**src/rtl/ram_protocol_monitor.sv**
```systemverilog
// ram_protocol_monitor: watches the SPI-slave RAM command/response stream,
// tracks write/read sequencing and read latency, and reports sticky error
// flags, a saturating error count and the class of the first error.
// Build option: define RAM_MON_SVA_EN to add concurrent assertions/covers.
module ram_protocol_monitor #(
  parameter int unsigned ADDR_WIDTH = 8,
  parameter int unsigned DATA_WIDTH = 8,
  parameter int unsigned TX_TIMEOUT = 4,
  parameter int unsigned CNT_WIDTH  = 8
) (
  input  logic                  clk,
  input  logic                  rst,
  input  logic                  rx_valid,
  input  logic [ADDR_WIDTH+1:0] din,
  input  logic                  tx_valid,
  input  logic [DATA_WIDTH-1:0] dout,
  input  logic                  clr_err,
  output logic [4:0]            err_flags,
  output logic                  err_any,
  output logic [CNT_WIDTH-1:0]  err_count,
  output logic [2:0]            first_err,
  output logic                  first_err_vld,
  output logic [1:0]            mon_state
);

  localparam int unsigned NUM_ERR = 5;
  localparam int unsigned LAT_W   = 8;
  localparam logic [LAT_W-1:0] LAT_LAST = LAT_W'(TX_TIMEOUT - 1);

  // Error class bit positions
  localparam int unsigned E_SEQ_WR  = 0;
  localparam int unsigned E_SEQ_RD  = 1;
  localparam int unsigned E_TX_SPUR = 2;
  localparam int unsigned E_TX_TO   = 3;
  localparam int unsigned E_TX_WID  = 4;

  typedef enum logic [1:0] {
    ST_IDLE     = 2'd0,
    ST_WR_ARMED = 2'd1,
    ST_RD_ARMED = 2'd2,
    ST_RD_WAIT  = 2'd3
  } state_e;

  state_e               state_q, state_d;
  logic [LAT_W-1:0]     lat_q, lat_d;
  logic                 tx_q;
  logic [1:0]           cmd;
  logic                 lat_expired;
  logic [NUM_ERR-1:0]   err_vec;
  logic                 new_err;
  logic [2:0]           low_idx;
  logic [NUM_ERR-1:0]   flags_q, flags_d;
  logic [CNT_WIDTH-1:0] count_q, count_d, count_base;
  logic [2:0]           first_q, first_d;
  logic                 fvld_q, fvld_d;
  logic                 any_q;

  assign cmd         = din[ADDR_WIDTH+1:ADDR_WIDTH];
  assign lat_expired = (lat_q == LAT_LAST);

  // Where a command lands when decoded as if the FSM were idle
  function automatic state_e idle_next(input logic [1:0] c);
    unique case (c)
      2'b00:   return ST_WR_ARMED;
      2'b10:   return ST_RD_ARMED;
      default: return ST_IDLE;
    endcase
  endfunction

  // State, latency counter and previous-cycle tx_valid registers
  always_ff @(posedge clk or posedge rst) begin
    if (rst) begin
      state_q <= ST_IDLE;
      lat_q   <= '0;
      tx_q    <= 1'b0;
    end else begin
      state_q <= state_d;
      lat_q   <= lat_d;
      tx_q    <= tx_valid;
    end
  end

  // Next-state and read-latency counter
  always_comb begin
    state_d = state_q;
    lat_d   = lat_q;
    unique case (state_q)
      ST_IDLE: begin
        if (rx_valid) state_d = idle_next(cmd);
      end
      ST_WR_ARMED: begin
        if (rx_valid && cmd != 2'b00) state_d = idle_next(cmd);
      end
      ST_RD_ARMED: begin
        if (rx_valid) begin
          if (cmd == 2'b11) begin
            state_d = ST_RD_WAIT;
            lat_d   = '0;
          end else begin
            state_d = idle_next(cmd);
          end
        end
      end
      ST_RD_WAIT: begin
        if (tx_valid || lat_expired) begin
          state_d = ST_IDLE;
          lat_d   = '0;
        end else begin
          lat_d = lat_q + LAT_W'(1);
        end
      end
      default: state_d = ST_IDLE;
    endcase
  end

  // Per-cycle violation detection
  always_comb begin
    err_vec = '0;
    err_vec[E_TX_WID]  = tx_valid & tx_q;
    err_vec[E_TX_SPUR] = tx_valid & ~tx_q & (state_q != ST_RD_WAIT);
    err_vec[E_TX_TO]   = (state_q == ST_RD_WAIT) & ~tx_valid & lat_expired;
    if (rx_valid) begin
      unique case (state_q)
        ST_IDLE: begin
          err_vec[E_SEQ_WR] = (cmd == 2'b01);
          err_vec[E_SEQ_RD] = (cmd == 2'b11);
        end
        ST_WR_ARMED: err_vec[E_SEQ_WR] = cmd[1];
        ST_RD_ARMED: err_vec[E_SEQ_RD] = ~cmd[1];
        ST_RD_WAIT:  err_vec[E_SEQ_RD] = 1'b1;
        default:     err_vec = '0;
      endcase
    end
  end

  // Error status next values; a same-cycle error overrides clr_err
  always_comb begin
    new_err = |err_vec;
    low_idx = '0;
    for (int i = NUM_ERR - 1; i >= 0; i--) begin
      if (err_vec[i]) low_idx = 3'(i);
    end
    flags_d    = (clr_err ? '0 : flags_q) | err_vec;
    count_base = clr_err ? '0 : count_q;
    count_d    = count_base;
    if (new_err && (count_base != {CNT_WIDTH{1'b1}})) begin
      count_d = count_base + CNT_WIDTH'(1);
    end
    first_d = clr_err ? 3'd0 : first_q;
    fvld_d  = clr_err ? 1'b0 : fvld_q;
    if (new_err && !fvld_d) begin
      first_d = low_idx;
      fvld_d  = 1'b1;
    end
  end

  // Error status registers
  always_ff @(posedge clk or posedge rst) begin
    if (rst) begin
      flags_q <= '0;
      count_q <= '0;
      first_q <= '0;
      fvld_q  <= 1'b0;
      any_q   <= 1'b0;
    end else begin
      flags_q <= flags_d;
      count_q <= count_d;
      first_q <= first_d;
      fvld_q  <= fvld_d;
      any_q   <= |flags_d;
    end
  end

  assign err_flags     = flags_q;
  assign err_any       = any_q;
  assign err_count     = count_q;
  assign first_err     = first_q;
  assign first_err_vld = fvld_q;
  assign mon_state     = state_q;

  // Payload bits are not inspected by the monitor
  logic unused_payload;
  assign unused_payload = ^din[ADDR_WIDTH-1:0];

`ifdef RAM_MON_SVA_EN
  // One assertion and one cover per error class
  for (genvar g = 0; g < NUM_ERR; g++) begin : g_sva
    a_err: assert property (@(posedge clk) disable iff (rst) !err_vec[g])
      else $error("ram_protocol_monitor: error class %0d detected", g);
    c_err: cover property (@(posedge clk) disable iff (rst) err_vec[g]);
  end

  // Read data must hold while no response is being presented
  a_dout_stable: assert property (@(posedge clk) disable iff (rst)
      (!tx_valid && !$past(tx_valid)) |-> $stable(dout))
    else $error("ram_protocol_monitor: dout changed while tx_valid low");
`else
  logic unused_dout;
  assign unused_dout = ^dout;
`endif

endmodule

```
**config.mk**
```make
export PLATFORM = asap7
export DESIGN_NAME = ram_protocol_monitor
export DESIGN_NICKNAME = d
export VERILOG_FILES = /design/src/rtl/ram_protocol_monitor.sv
export SDC_FILE = /design/constraint.sdc
export NUM_CORES = 1
export LEC_CHECK = 0
export BUFFER_PORTS_ARGS = -buffer_cell BUFx2_ASAP7_75t_R
export CORE_MARGIN = 2
export CORE_UTILIZATION = 48
export CORNER = WC
export CTS_BUF_LIST = BUFx16f_ASAP7_75t_R
export CTS_CLUSTER_SIZE = 12
export DETAILED_ROUTE_END_ITERATION = 16
export PLACE_DENSITY_LB_ADDON = 0.3
export SYNTH_ARGS = -nofsm -noshare
export SYNTH_HDL_FRONTEND = slang
export SYNTH_SLANG_ARGS = --single-unit
```
**constraint.sdc**
```tcl
# times in ps, capacitances in fF
create_clock -name clk -period 820 [get_ports clk]
set_clock_uncertainty 10 [all_clocks]
set_input_delay 82 -clock clk [delete_from_list [all_inputs] [get_ports clk]]
set_output_delay 82 -clock clk [all_outputs]
set_load 5 [all_outputs]
```
* Word level (Yosys, flattened, before mapping)
Index checks and enable logic that the tools add are counted. Widths: inputs -> output; s select.
Storage, ports and cells: bits in registers 29, bits of input ports 23, output and inout bits 20, logic and storage cells 73
Cells by class: add/sub/neg operators 2, eq/ne operators 14, mux-type cells 26, bitwise gates (word level) 9, reduce and logical (&&, ||, !) cells 14
Operator list (count):
- $mux 8 | 5
- $mux 3 | 7
- $add 8x1->8 const B | 2
- $pmux 8 s2 | 1
- $mux 2 | 6
- $ne 2x2->1 const B | 6
- $reduce_or 5->1 | 2
- $eq 2x2->1 const B | 4
- $eq 8x2->1 const B | 1
- $ne 8x8->1 const B | 1
- $pmux 2 s4 | 1
- $reduce_bool 2->1 | 3
- $and 1x1->1 | 5
- $mux 5 | 1
- $or 5x5->5 | 1
- $eq 2x1->1 const B | 2
- $logic_not 2->1 | 2
- $pmux 2 s2 | 1
- $reduce_and 4->1 | 1
- $logic_and 1x1->1 | 3
- $not 1->1 | 3
- $pmux 1 s3 | 1
- $reduce_and 3->1 | 1
- $mux 1 | 2
- 3 further kinds | 3

* Logic depth before layout (Yosys ltp)
Gate-level depths: netlist (run 1).
word-level depth 8, mapped depth 7, gate-level depth less buffers 5

* Least setup slack after synthesis (run 1)
Ideal clock, no wire load.
path kind flip-flop to flip-flop, start register lat_q[5], end register count_q[3] (netlist: err_count[3]), library setup time 34.1 ps, arrival time 384.5 ps, data required time 775.9 ps, path slack 391.4 ps, stages on the path, launching flop included 7, path buffers 1, clock period less this slack 428.6 ps, cell sequence DFFASRHQNx1 -> AND4x1 -> AND5x2 -> AO211x2 -> BUFx12f -> AND3x1 -> OA21x2
On the way: longest elaborated chain between the ends 5
RTL lines:
- start, declared | line 45 | logic [LAT_W-1:0] lat_q, lat_d;
- start signal, assigned | line 78 | lat_q <= lat_d;
- $eq 8x2->1 | line 59 | assign lat_expired = (lat_q == LAT_LAST);
- $and 1x1->1 | line 121 | err_vec[E_TX_TO] = (state_q == ST_RD_WAIT) & ~tx_valid & lat_expired;
- $reduce_or 5->1 | line 138 | new_err = |err_vec;
- $logic_and 1x1->1 | line 146 | if (new_err && (count_base != {CNT_WIDTH{1'b1}})) begin
- $mux 8 | line 146
- via count_d[3] | line 53 | logic [CNT_WIDTH-1:0] count_q, count_d, count_base;
- end signal, assigned | line 167 | count_q <= count_d;
- end, declared | line 53
The timed path passes the listed nets, and every way through them passes these cells. A chain may end at the register's enable or synchronous reset.

* Worst setup path in the final report (run 1)
start register state_q[1] (netlist: mon_state[1]), end register count_q[5] (netlist: err_count[5])
On the way: longest elaborated chain between the ends 6, elaborated cells on any way between the ends 14, those cells by class 4 x eq/ne; 4 x mux; 3 x bitwise; 3 x reduce/logical
RTL lines:
- start, declared | line 44 | state_e state_q, state_d;
- start signal, assigned | line 77 | state_q <= state_d;
- $eq 2x2->1, or another cell as far along | line 121, 123
- $pmux 1 s3, or another cell as far along | line 123 | unique case (state_q)
- $mux 2 or $and 1x1->1 (tied branches) | line 122, 121
- $reduce_or 5->1 (*) | line 138
- $logic_and 1x1->1 (*) | line 146
- $mux 8 (*) | line 146
- via count_d[5] | line 53
Mark *: on every way through the listed nets, which the timed path passes. The rest lies on a longest branch.

==> results of run 1 <==
worst paths after layout:
check,end
worst max-delay path,err_count[5]
worst min-delay path,tx_q
worst max register to register,err_count[5]
worst min register to register,first_err[1]
max in group asynchronous,err_any
min in group asynchronous,lat_q[7]
flip-flops by register name, summed over array words and instances, names as in the netlist:
name           count
err_flags          5
lat_q              8
err_count          8
err_any            1
first_err_vld      1
first_err          3
mon_state          2
tx_q               1
final cells by class:
class                   count  area [um^2]  area share (%)
repair buffers             26         1.90            6.32
clock buffers               5         1.60            5.35
tie cells                  29         1.27            4.23
clock inverters             3        0.175           0.583
flip-flops and latches     29         11.0            36.6
multi-input cells         107         11.4            37.9
well taps                  52         1.52            5.05
inverters                  26         1.20            3.98
per-stage QoR:
stage | setup slack (ps) | total power [uW] | hold WS, ps
global route | 325 | 140 | 35.2
finish | 336 | 136 | 36.0
floorplan | 391 | 85.2 | 53.1
global placement | 339 | 88.4 | 92.8
CTS | 339 | 137 | 35.6
detailed placement | 341 | 88.6 | 92.9
cell families after synthesis:
logic type / share of synthesized area [%]
simple gates: 25.3
buf+inv: 10.8
compound gates: 16.6
flops: 43.8
xor+xnor: 3.31
other cells: 0.174
report_power, final:
part / total, uW / internal [uW] / switching, uW
clock network: 48.0 / 33.6 / 14.4
registers: 43.9 / 34.9 / 8.90
logic: 44.0 / 19.8 / 24.0
total: 136 / 88.3 / 47.3
worst max-delay path: stages, from the launching register on:
cell and delay [ps]:
DFFASRHQNx1 140, NOR3x1 33, AND5x2 75, AO211x2 83, AND4x2 72, XNOR2x1 34
cells in the final DEF, fill, tap and decap left out, drive strengths merged, types with 3 or more instances in the layout:
cell / count
TIEHI: 29
OA21: 7
OR2: 6
AND4: 5
INV: 29
DFFASRHQN: 29
OR5: 3
OAI21: 5
BUF: 31
AND2: 7
AND3: 15
AO21: 14
OR3: 3
NAND2: 10
AO32: 4
NOR2: 10
OR4: 3
XOR2: 3
metal layers:
metal	GRT usage [%]	vias up	share of wire, %
M1	-	649	-
M2	8.71	897	39
M3	8.27	80	49
M4	1.73	24	6.5
M5	1.81	0	5.6
M6	0	0	0
M7	0	-	0
==> flow_metrics.env, run 1 <==
export IMPL_status="finished clean"
export IMPL_period_minus_slack_ps=484
export IMPL_globalRouteOverflowTotal=0
export IMPL_areaGrowthSynthToFinish_pct=19.5
export IMPL_hp_class="in2reg"
export IMPL_place_congestion=0.572
export IMPL_clockRootBuffer="BUFx16f"
export IMPL_clk_pin_slew_ps=13
export IMPL_synth_top_cells_by_count="29 x DFFASRHQNx1, 23 x INVx1, 14 x AND3x1, 14 x AO21x1"
export IMPL_synth_top_area_cell="DFFASRHQNx1"
export IMPL_row_count=26
export IMPL_synth_main_ff_cell="DFFASRHQNx1"
export IMPL_drt_iter0_drc=35
export IMPL_ff2ff_setup_slack_ps=336
export IMPL_netlist_instances=176
export IMPL_synthTopCellsByArea="DFFASRHQNx1 44%, AND3x1 4.9%, AO21x1 4.9%"
export IMPL_num_antenna_cells=0
export IMPL_grt_pass1_vias=1548
export IMPL_required_ps=830
export IMPL_yosysSeqAreaShare_pct=43.8
export IMPL_grt_usage_pct=4.19
export IMPL_grt_pass1_wl_um=693
export IMPL_die_width_um=11.2
export IMPL_cts_max_level=2
export IMPL_final_area_um2=30.0
export IMPL_worstHoldStart="tx_valid"
export IMPL_placed_area_um2=28.2
export IMPL_cp_max_fo=15
export IMPL_finalWirelength_um=414
export IMPL_critPathKind="reg2reg"
export IMPL_cts_tree="built"
export IMPL_wl_m2_um=160
export IMPL_cts_sinks=29
export IMPL_drcViolationCount=0
export IMPL_finalHoldViolCount=0
export IMPL_cts_buffers=5
export IMPL_period_share_pct=59.1
export IMPL_fp_coreArea_um2=50.0
export IMPL_die_h_um=11.2
export IMPL_crit_arrival_ps=495
export IMPL_cts_buffer_depth=2
export IMPL_ioPinCount=43
export IMPL_maxClockFrequency_mhz=2060
export IMPL_clock_latency_ps=55
export IMPL_m3_length_um=202
export IMPL_die_area_um2=126
export IMPL_synth_seq_cells=29
export IMPL_grt_max_degree=30
export IMPL_dp_hpwl_um=315
export IMPL_initial_core_util_pct=50.2
export IMPL_layout_cells_non_filler=277
export IMPL_reg2regPathDepth=5
export IMPL_maxCapViolCount=0
export IMPL_cts_setup_buffers=0
export IMPL_cts_resized_gates=0
export IMPL_fin_nets=247
export IMPL_fill_cells=290
export IMPL_drt_first_pass_iters=3
export IMPL_synthMostInstantiatedCell="DFFASRHQNx1"
export IMPL_drtAntennaViolNets=0
export IMPL_r2r_start="mon_state[1]"
export IMPL_tightestPinTransition_ps=192
export IMPL_final_util_pct=60.0
export IMPL_drive_above_1_share_pct=30.7
export IMPL_synth_top_area_share_pct=43.8
export IMPL_powerDensity_nw_per_um2=4530
export IMPL_portBuffers=26
export IMPL_setup_viol=0
export IMPL_yosys_warnings=1
export IMPL_cp_start_kind="flop"
export IMPL_postCtsHoldBufs=0
export IMPL_wl_per_cell_um=1.49
export IMPL_power_leakage_uw=0.303
export IMPL_startpoint="mon_state[1]"
export IMPL_max_slew_margin_pct=40.2
export IMPL_final_max_slew_violation_count=0
export IMPL_via_per_inst=5.96
export IMPL_dr_wl_m4_um=27
export IMPL_ys_types=36
export IMPL_via_count=1650
export IMPL_placedCellCount=269
export IMPL_hold_depth=1
export IMPL_ir_worst_vdd_uv=1180
export IMPL_syn_area_per_cell_um2=0.143
export IMPL_tns_ps=0
export IMPL_synth_async_sr_flop_share_pct=100
export IMPL_end_kind="flop"
export IMPL_synth_area_um2=25.1
export IMPL_rsz0062_at_grt="no"
No activity file was read; power rests on OpenSTA's default activity.
==> run 2: changes to the inputs <==
==> constraint.sdc (replaced) <==
# times in ps, capacitances in fF
create_clock -name clk -period 400 [get_ports clk]
set_clock_uncertainty 10 [all_clocks]
set_input_delay 40 -clock clk [delete_from_list [all_inputs] [get_ports clk]]
set_output_delay 40 -clock clk [all_outputs]
set_load 5 [all_outputs]
==> run 2 against run 1 <==
Compared with the run above: the run now ends with setup timing unresolved; worst setup slack worse by 350 ps; critical path depth grew 2; routed wire length up 11%; die area unchanged; maximum frequency increased by 16%; largest cell class unchanged.
==> flow_metrics.env, run 2 (synthesis results as in run 1) <==
export IMPL_cp_num_buf_inv=2
export IMPL_end_kind="flop"
export IMPL_grt_pass1_vias=1748
export IMPL_die_area_um2=126
export IMPL_placed_area_um2=30.7
export IMPL_grt_pass1_wl_um=764
export IMPL_hp_class="in2reg"
export IMPL_crit_arrival_ps=430
export IMPL_grt_usage_pct=4.66
export IMPL_period_share_pct=104
export IMPL_maxCapViolCount=0
export IMPL_p_clk_share_pct=32.3
export IMPL_fp_coreArea_um2=50.0
export IMPL_tightestPinTransition_ps=195
export IMPL_cp_cell_sequence="BUFx3 -> NOR2x1 -> AO211x2 -> AO211x2 -> BUFx6f -> AND3x1 -> OA21x2"
export IMPL_die_h_um=11.2
export IMPL_layout_common_cells="57 x BUFx2, 29 x DFFASRHQNx1, 29 x TIEHIx1"
export IMPL_intPower_uw=199
export IMPL_violations="setup timing"
export IMPL_drt_iter0_drc=31
export IMPL_cts_max_level=2
export IMPL_row_count=26
export IMPL_areaGrowthSynthToFinish_pct=31.4
export IMPL_via_count=1836
export IMPL_grt_max_degree=30
export IMPL_layout_cells_non_filler=315
export IMPL_fin_nets=285
export IMPL_dr_wl_m4_um=35
export IMPL_via_per_inst=5.83
export IMPL_critPathKind="reg2reg"
export IMPL_dp_hpwl_um=360
export IMPL_cp_start_kind="flop"
export IMPL_num_antenna_cells=0
export IMPL_clock_latency_ps=54
export IMPL_globalRouteOverflowTotal=0
export IMPL_finalHoldViolCount=0
export IMPL_ioPinCount=43
export IMPL_final_max_slew_violation_count=0
export IMPL_drive_above_1_share_pct=41.1
export IMPL_rsz0062_at_grt="yes"
export IMPL_top_layer_used="M5"
export IMPL_clk_pin_slew_ps=13
export IMPL_sw_frac_of_total_pct=34.3
export IMPL_initial_core_util_pct=50.2
export IMPL_cts_buffer_depth=2
export IMPL_cpPeakStageDelay_ps=117
export IMPL_cp_top_family="compound AO/OA/AOI/OAI gates"
export IMPL_cp_common_cell="AO211x2"
export IMPL_max_slew_margin_pct=39.2
export IMPL_seqPwrFrac_pct=27.3
export IMPL_drcViolationCount=0
export IMPL_drtAntennaViolNets=0
export IMPL_wl_m2_um=169
export IMPL_wl_per_cell_um=1.46
export IMPL_fill_cells=277
export IMPL_required_ps=412
export IMPL_p_sw_uw=104
export IMPL_ir_worst_vdd_uv=2680
export IMPL_place_congestion=0.548
export IMPL_portBuffers=26
export IMPL_placedCellCount=301
export IMPL_final_area_um2=33.0
export IMPL_power_leakage_uw=0.355
export IMPL_setup_viol=9
export IMPL_cts_buffers=5
export IMPL_setup_ws_ps=-17.7
export IMPL_postCtsHoldBufs=0
export IMPL_mostFrequentLayoutCell="BUFx2"
export IMPL_cts_sinks=29
export IMPL_cts_tree="built"
export IMPL_p_comb_share_pct=40.4
export IMPL_powerDensity_nw_per_um2=9200
export IMPL_drt_first_pass_iters=2
export IMPL_period_minus_slack_ps=418
export IMPL_maxClockFrequency_mhz=2390
export IMPL_finalWirelength_um=459
export IMPL_die_width_um=11.2
export IMPL_m3_length_um=232
export IMPL_tns_ps=-104
export IMPL_clockRootBuffer="BUFx16f"
export IMPL_cp_max_fo=8
export IMPL_status="complete, but fails checks"
export IMPL_crit_path_top_delay_cell="DFFASRHQNx1"
-- run 2: changes by cell type in the layout (fill, tap and decap cells not counted) --
cell	previous run	this run
BUFx2	26	57
BUFx3	0	6
BUFx6f	0	1
NOR2x1	10	9
NOR2x2	0	1
-- run 2: area by class of cell --
cell class	instances	area (um^2)	share of cell area [%]
Clock buffer	5	1.60	4.86
Clock inverter	3	0.160	0.486
Inverter	26	1.21	3.67
Multi-Input combinational cell	107	11.4	34.6
Sequential cell	29	11.0	33.3
Tap cell	52	1.52	4.60
Tie cell	29	1.27	3.84
Timing Repair Buffer	64	4.83	14.6
-- run 2: through the flow --
stage               power [uW]  setup slack [ps]  hold slack [ps]  util (%)
global placement           201             -13.4             80.6      61.5
global route               314             -28.6             24.0      65.9
finish                     303             -17.7             22.9      65.9
detailed placement         202             -16.9             80.5      61.5
floorplan                  177             -18.4             11.1         -
CTS                        304             -17.8             22.6      65.5
-- run 2: worst paths after layout --
path	slack, ps	endpoint	from	cells past startpoint
setup / recovery	-18	err_count[3]	mon_state[1]	7
hold / removal	23	tx_q	tx_valid	2
setup reg to reg	-18	err_count[3]	mon_state[1]	7
hold reg to reg	96	first_err[1]	first_err[1]	2
max in group asynchronous	311	err_flags[2]	rst	2
min in group asynchronous	25	err_count[0]	rst	2
-- run 2: repair_timing --
item                                    in CTS  in global routing
gates resized for setup                      2                  1
pin swaps                                    6                  6
endpoints found under the hold margin        0                  0
endpoints found under the setup margin      11                 13
setup buffers                                3                  4
-- run 2: power by group through the flow --
stage | combinational (uW) | sequential (uW) | clock (uW)
6_report | 123 | 82.7 | 98.2
4_1_cts | 122 | 82.7 | 99.0
3_3_place_gp | 118 | 83.2 | 0
5_1_grt | 129 | 83.7 | 101
2_1_floorplan | 93.3 | 83.6 | 0
3_5_place_dp | 119 | 83.4 | 0
-- run 2: metal layers --
layer | vias up | global-route usage, %
M1 | 728 | -
M2 | 993 | 9.39
M3 | 90 | 9.74
M4 | 25 | 1.83
M5 | 0 | 1.68
M6 | 0 | 0
M7 | - | 0
==> run 3: changes to the inputs <==
--- a/config.mk
+++ b/config.mk
@@ -13,6 +13,7 @@
 export CTS_CLUSTER_SIZE = 12
 export DETAILED_ROUTE_END_ITERATION = 16
 export PLACE_DENSITY_LB_ADDON = 0.3
+export RECOVER_POWER = 100
 export SYNTH_ARGS = -nofsm -noshare
 export SYNTH_HDL_FRONTEND = slang
 export SYNTH_SLANG_ARGS = --single-unit
==> run 3 against run 2 <==
Compared with the run above: the run ends with slew limit, setup timing unresolved; register-to-register slack barely moved; final cell count stayed put; largest cell class unchanged; critical endpoint unchanged; sequential cell count unchanged; first-iteration DRC count is the same.
==> flow_metrics.env, run 3 (synthesis results as in run 1) <==
export IMPL_status="complete, but fails checks"
export IMPL_violations="slew limit, setup timing"
export IMPL_rsz0062_at_grt="yes"
export IMPL_grt_pass1_wl_um=764
export IMPL_drtAntennaViolNets=0
export IMPL_num_antenna_cells=0
export IMPL_powerDensity_nw_per_um2=9200
export IMPL_period_minus_slack_ps=418
export IMPL_die_area_um2=126
export IMPL_dp_hpwl_um=360
export IMPL_power_total_uw=303
export IMPL_cts_sinks=29
export IMPL_fin_nets=285
export IMPL_drt_iter0_drc=31
export IMPL_ioPinCount=43
export IMPL_via_per_inst=5.83
export IMPL_finalHoldViolCount=0
export IMPL_setup_ws_ps=-17.7
export IMPL_intPower_uw=199
export IMPL_via_count=1836
export IMPL_cp_max_fo=8
export IMPL_tightestPinTransition_ps=379
export IMPL_portBuffers=26
export IMPL_hp_class="in2reg"
export IMPL_seqPwrFrac_pct=27.3
export IMPL_drive_above_1_share_pct=40.7
export IMPL_cts_tree="built"
export IMPL_mostFrequentLayoutCell="BUFx2"
export IMPL_ir_worst_vdd_uv=2680
export IMPL_die_width_um=11.2
export IMPL_clockRootBuffer="BUFx16f"
export IMPL_finalWirelength_um=459
export IMPL_grt_usage_pct=4.66
export IMPL_clk_pin_slew_ps=13
export IMPL_final_util_pct=65.9
export IMPL_grt_pass1_vias=1748
export IMPL_power_leakage_uw=0.355
export IMPL_globalRouteOverflowTotal=0
export IMPL_die_h_um=11.2
export IMPL_period_share_pct=104
export IMPL_crit_arrival_ps=430
export IMPL_p_comb_share_pct=40.4
export IMPL_initial_core_util_pct=50.2
export IMPL_place_congestion=0.548
export IMPL_grt_max_degree=30
export IMPL_fill_cells=276
export IMPL_setup_viol=9
export IMPL_cts_max_level=2
export IMPL_drcViolationCount=0
export IMPL_regArea_um2=11.0
export IMPL_maxClockFrequency_mhz=2390
export IMPL_sw_frac_of_total_pct=34.3
export IMPL_p_sw_uw=104
export IMPL_hold_slack_ps=22.9
export IMPL_critPathKind="reg2reg"
export IMPL_cts_buffers=5
export IMPL_p_clk_share_pct=32.3
export IMPL_tns_ps=-104
export IMPL_ff2ff_setup_slack_ps=-18
export IMPL_wl_per_cell_um=1.46
export IMPL_multi_input_area_um2=11.4
export IMPL_required_ps=412
export IMPL_drt_first_pass_iters=2
export IMPL_end_kind="flop"
export IMPL_cts_buffer_depth=2
export IMPL_areaGrowthSynthToFinish_pct=31.4
export IMPL_layout_common_cells="57 x BUFx2, 29 x DFFASRHQNx1, 29 x TIEHIx1"
export IMPL_fp_coreArea_um2=50.0
export IMPL_row_count=26
export IMPL_postCtsHoldBufs=0
export IMPL_max_slew_margin_pct=-18.6
export IMPL_final_max_slew_violation_count=30
export IMPL_cp_start_kind="flop"
export IMPL_clock_latency_ps=54
export IMPL_maxCapViolCount=0
run 3: final timing paths:
check                              from           end  cells after the start
setup / recovery           mon_state[1]  err_count[3]                      7
hold / removal                 tx_valid          tx_q                      2
setup reg to reg           mon_state[1]  err_count[3]                      7
hold reg to reg            first_err[1]  first_err[1]                      2
max in group asynchronous           rst  err_flags[2]                      2
min in group asynchronous           rst  err_count[0]                      2
run 3: metrics by stage:
| step | setup WS, ps | cell area (um^2) | cells |
|---|---|---|---|
| floorplan | -18.4 | 26.5 | 204 |
| global placement | -13.4 | 30.7 | 301 |
| detailed placement | -16.9 | 30.7 | 301 |
| CTS | -17.8 | 32.8 | 312 |
| global route | -28.6 | 33.0 | 315 |
| finish | -17.7 | 33.0 | 315 |
run 3: repair_timing:
action / in CTS / in global routing
setup endpoints to repair: 11 / 13
pin swaps: 6 / 6
setup buffers: 3 / 4
resized for setup: 2 / 1
run 3: power by group through the flow:
stage | sequential, uW | combinational (uW) | clock (uW)
6_report | 82.8 | 123 | 98.2
5_1_grt | 83.8 | 129 | 101
4_1_cts | 82.7 | 122 | 99.0
3_5_place_dp | 83.4 | 119 | 0
3_3_place_gp | 83.2 | 118 | 0
2_1_floorplan | 83.6 | 93.3 | 0
run 3: cell type report:
type,instances,area share [%]
clock buffer,5,4.86
sequential,29,33.3
multi-input combinational,107,34.6
tie,29,3.85
tap,52,4.60
inverter,26,3.63
timing repair buffer,64,14.6
clock inverter,3,0.486
run 3: worst max-delay path, stage by stage, from the launching register on:
cell and delay (ps):
DFFASRHQNx1 117, BUFx3 47, NOR2x1 18, AO211x2 38
AO211x2 50, BUFx6f 35, AND3x1 38, OA21x2 31
run 3: metal layers:
| metal | vias up | global-route usage (%) | wire length [um] |
|---|---|---|---|
| M2 | 993 | 9.39 | 169 |
| M4 | 25 | 1.83 | 35 |
| M6 | 0 | 0 | 0 |
| M5 | 0 | 1.68 | 22 |
| M3 | 90 | 9.74 | 232 |
| M7 | - | 0 | 0 |
| M1 | 728 | - | - |
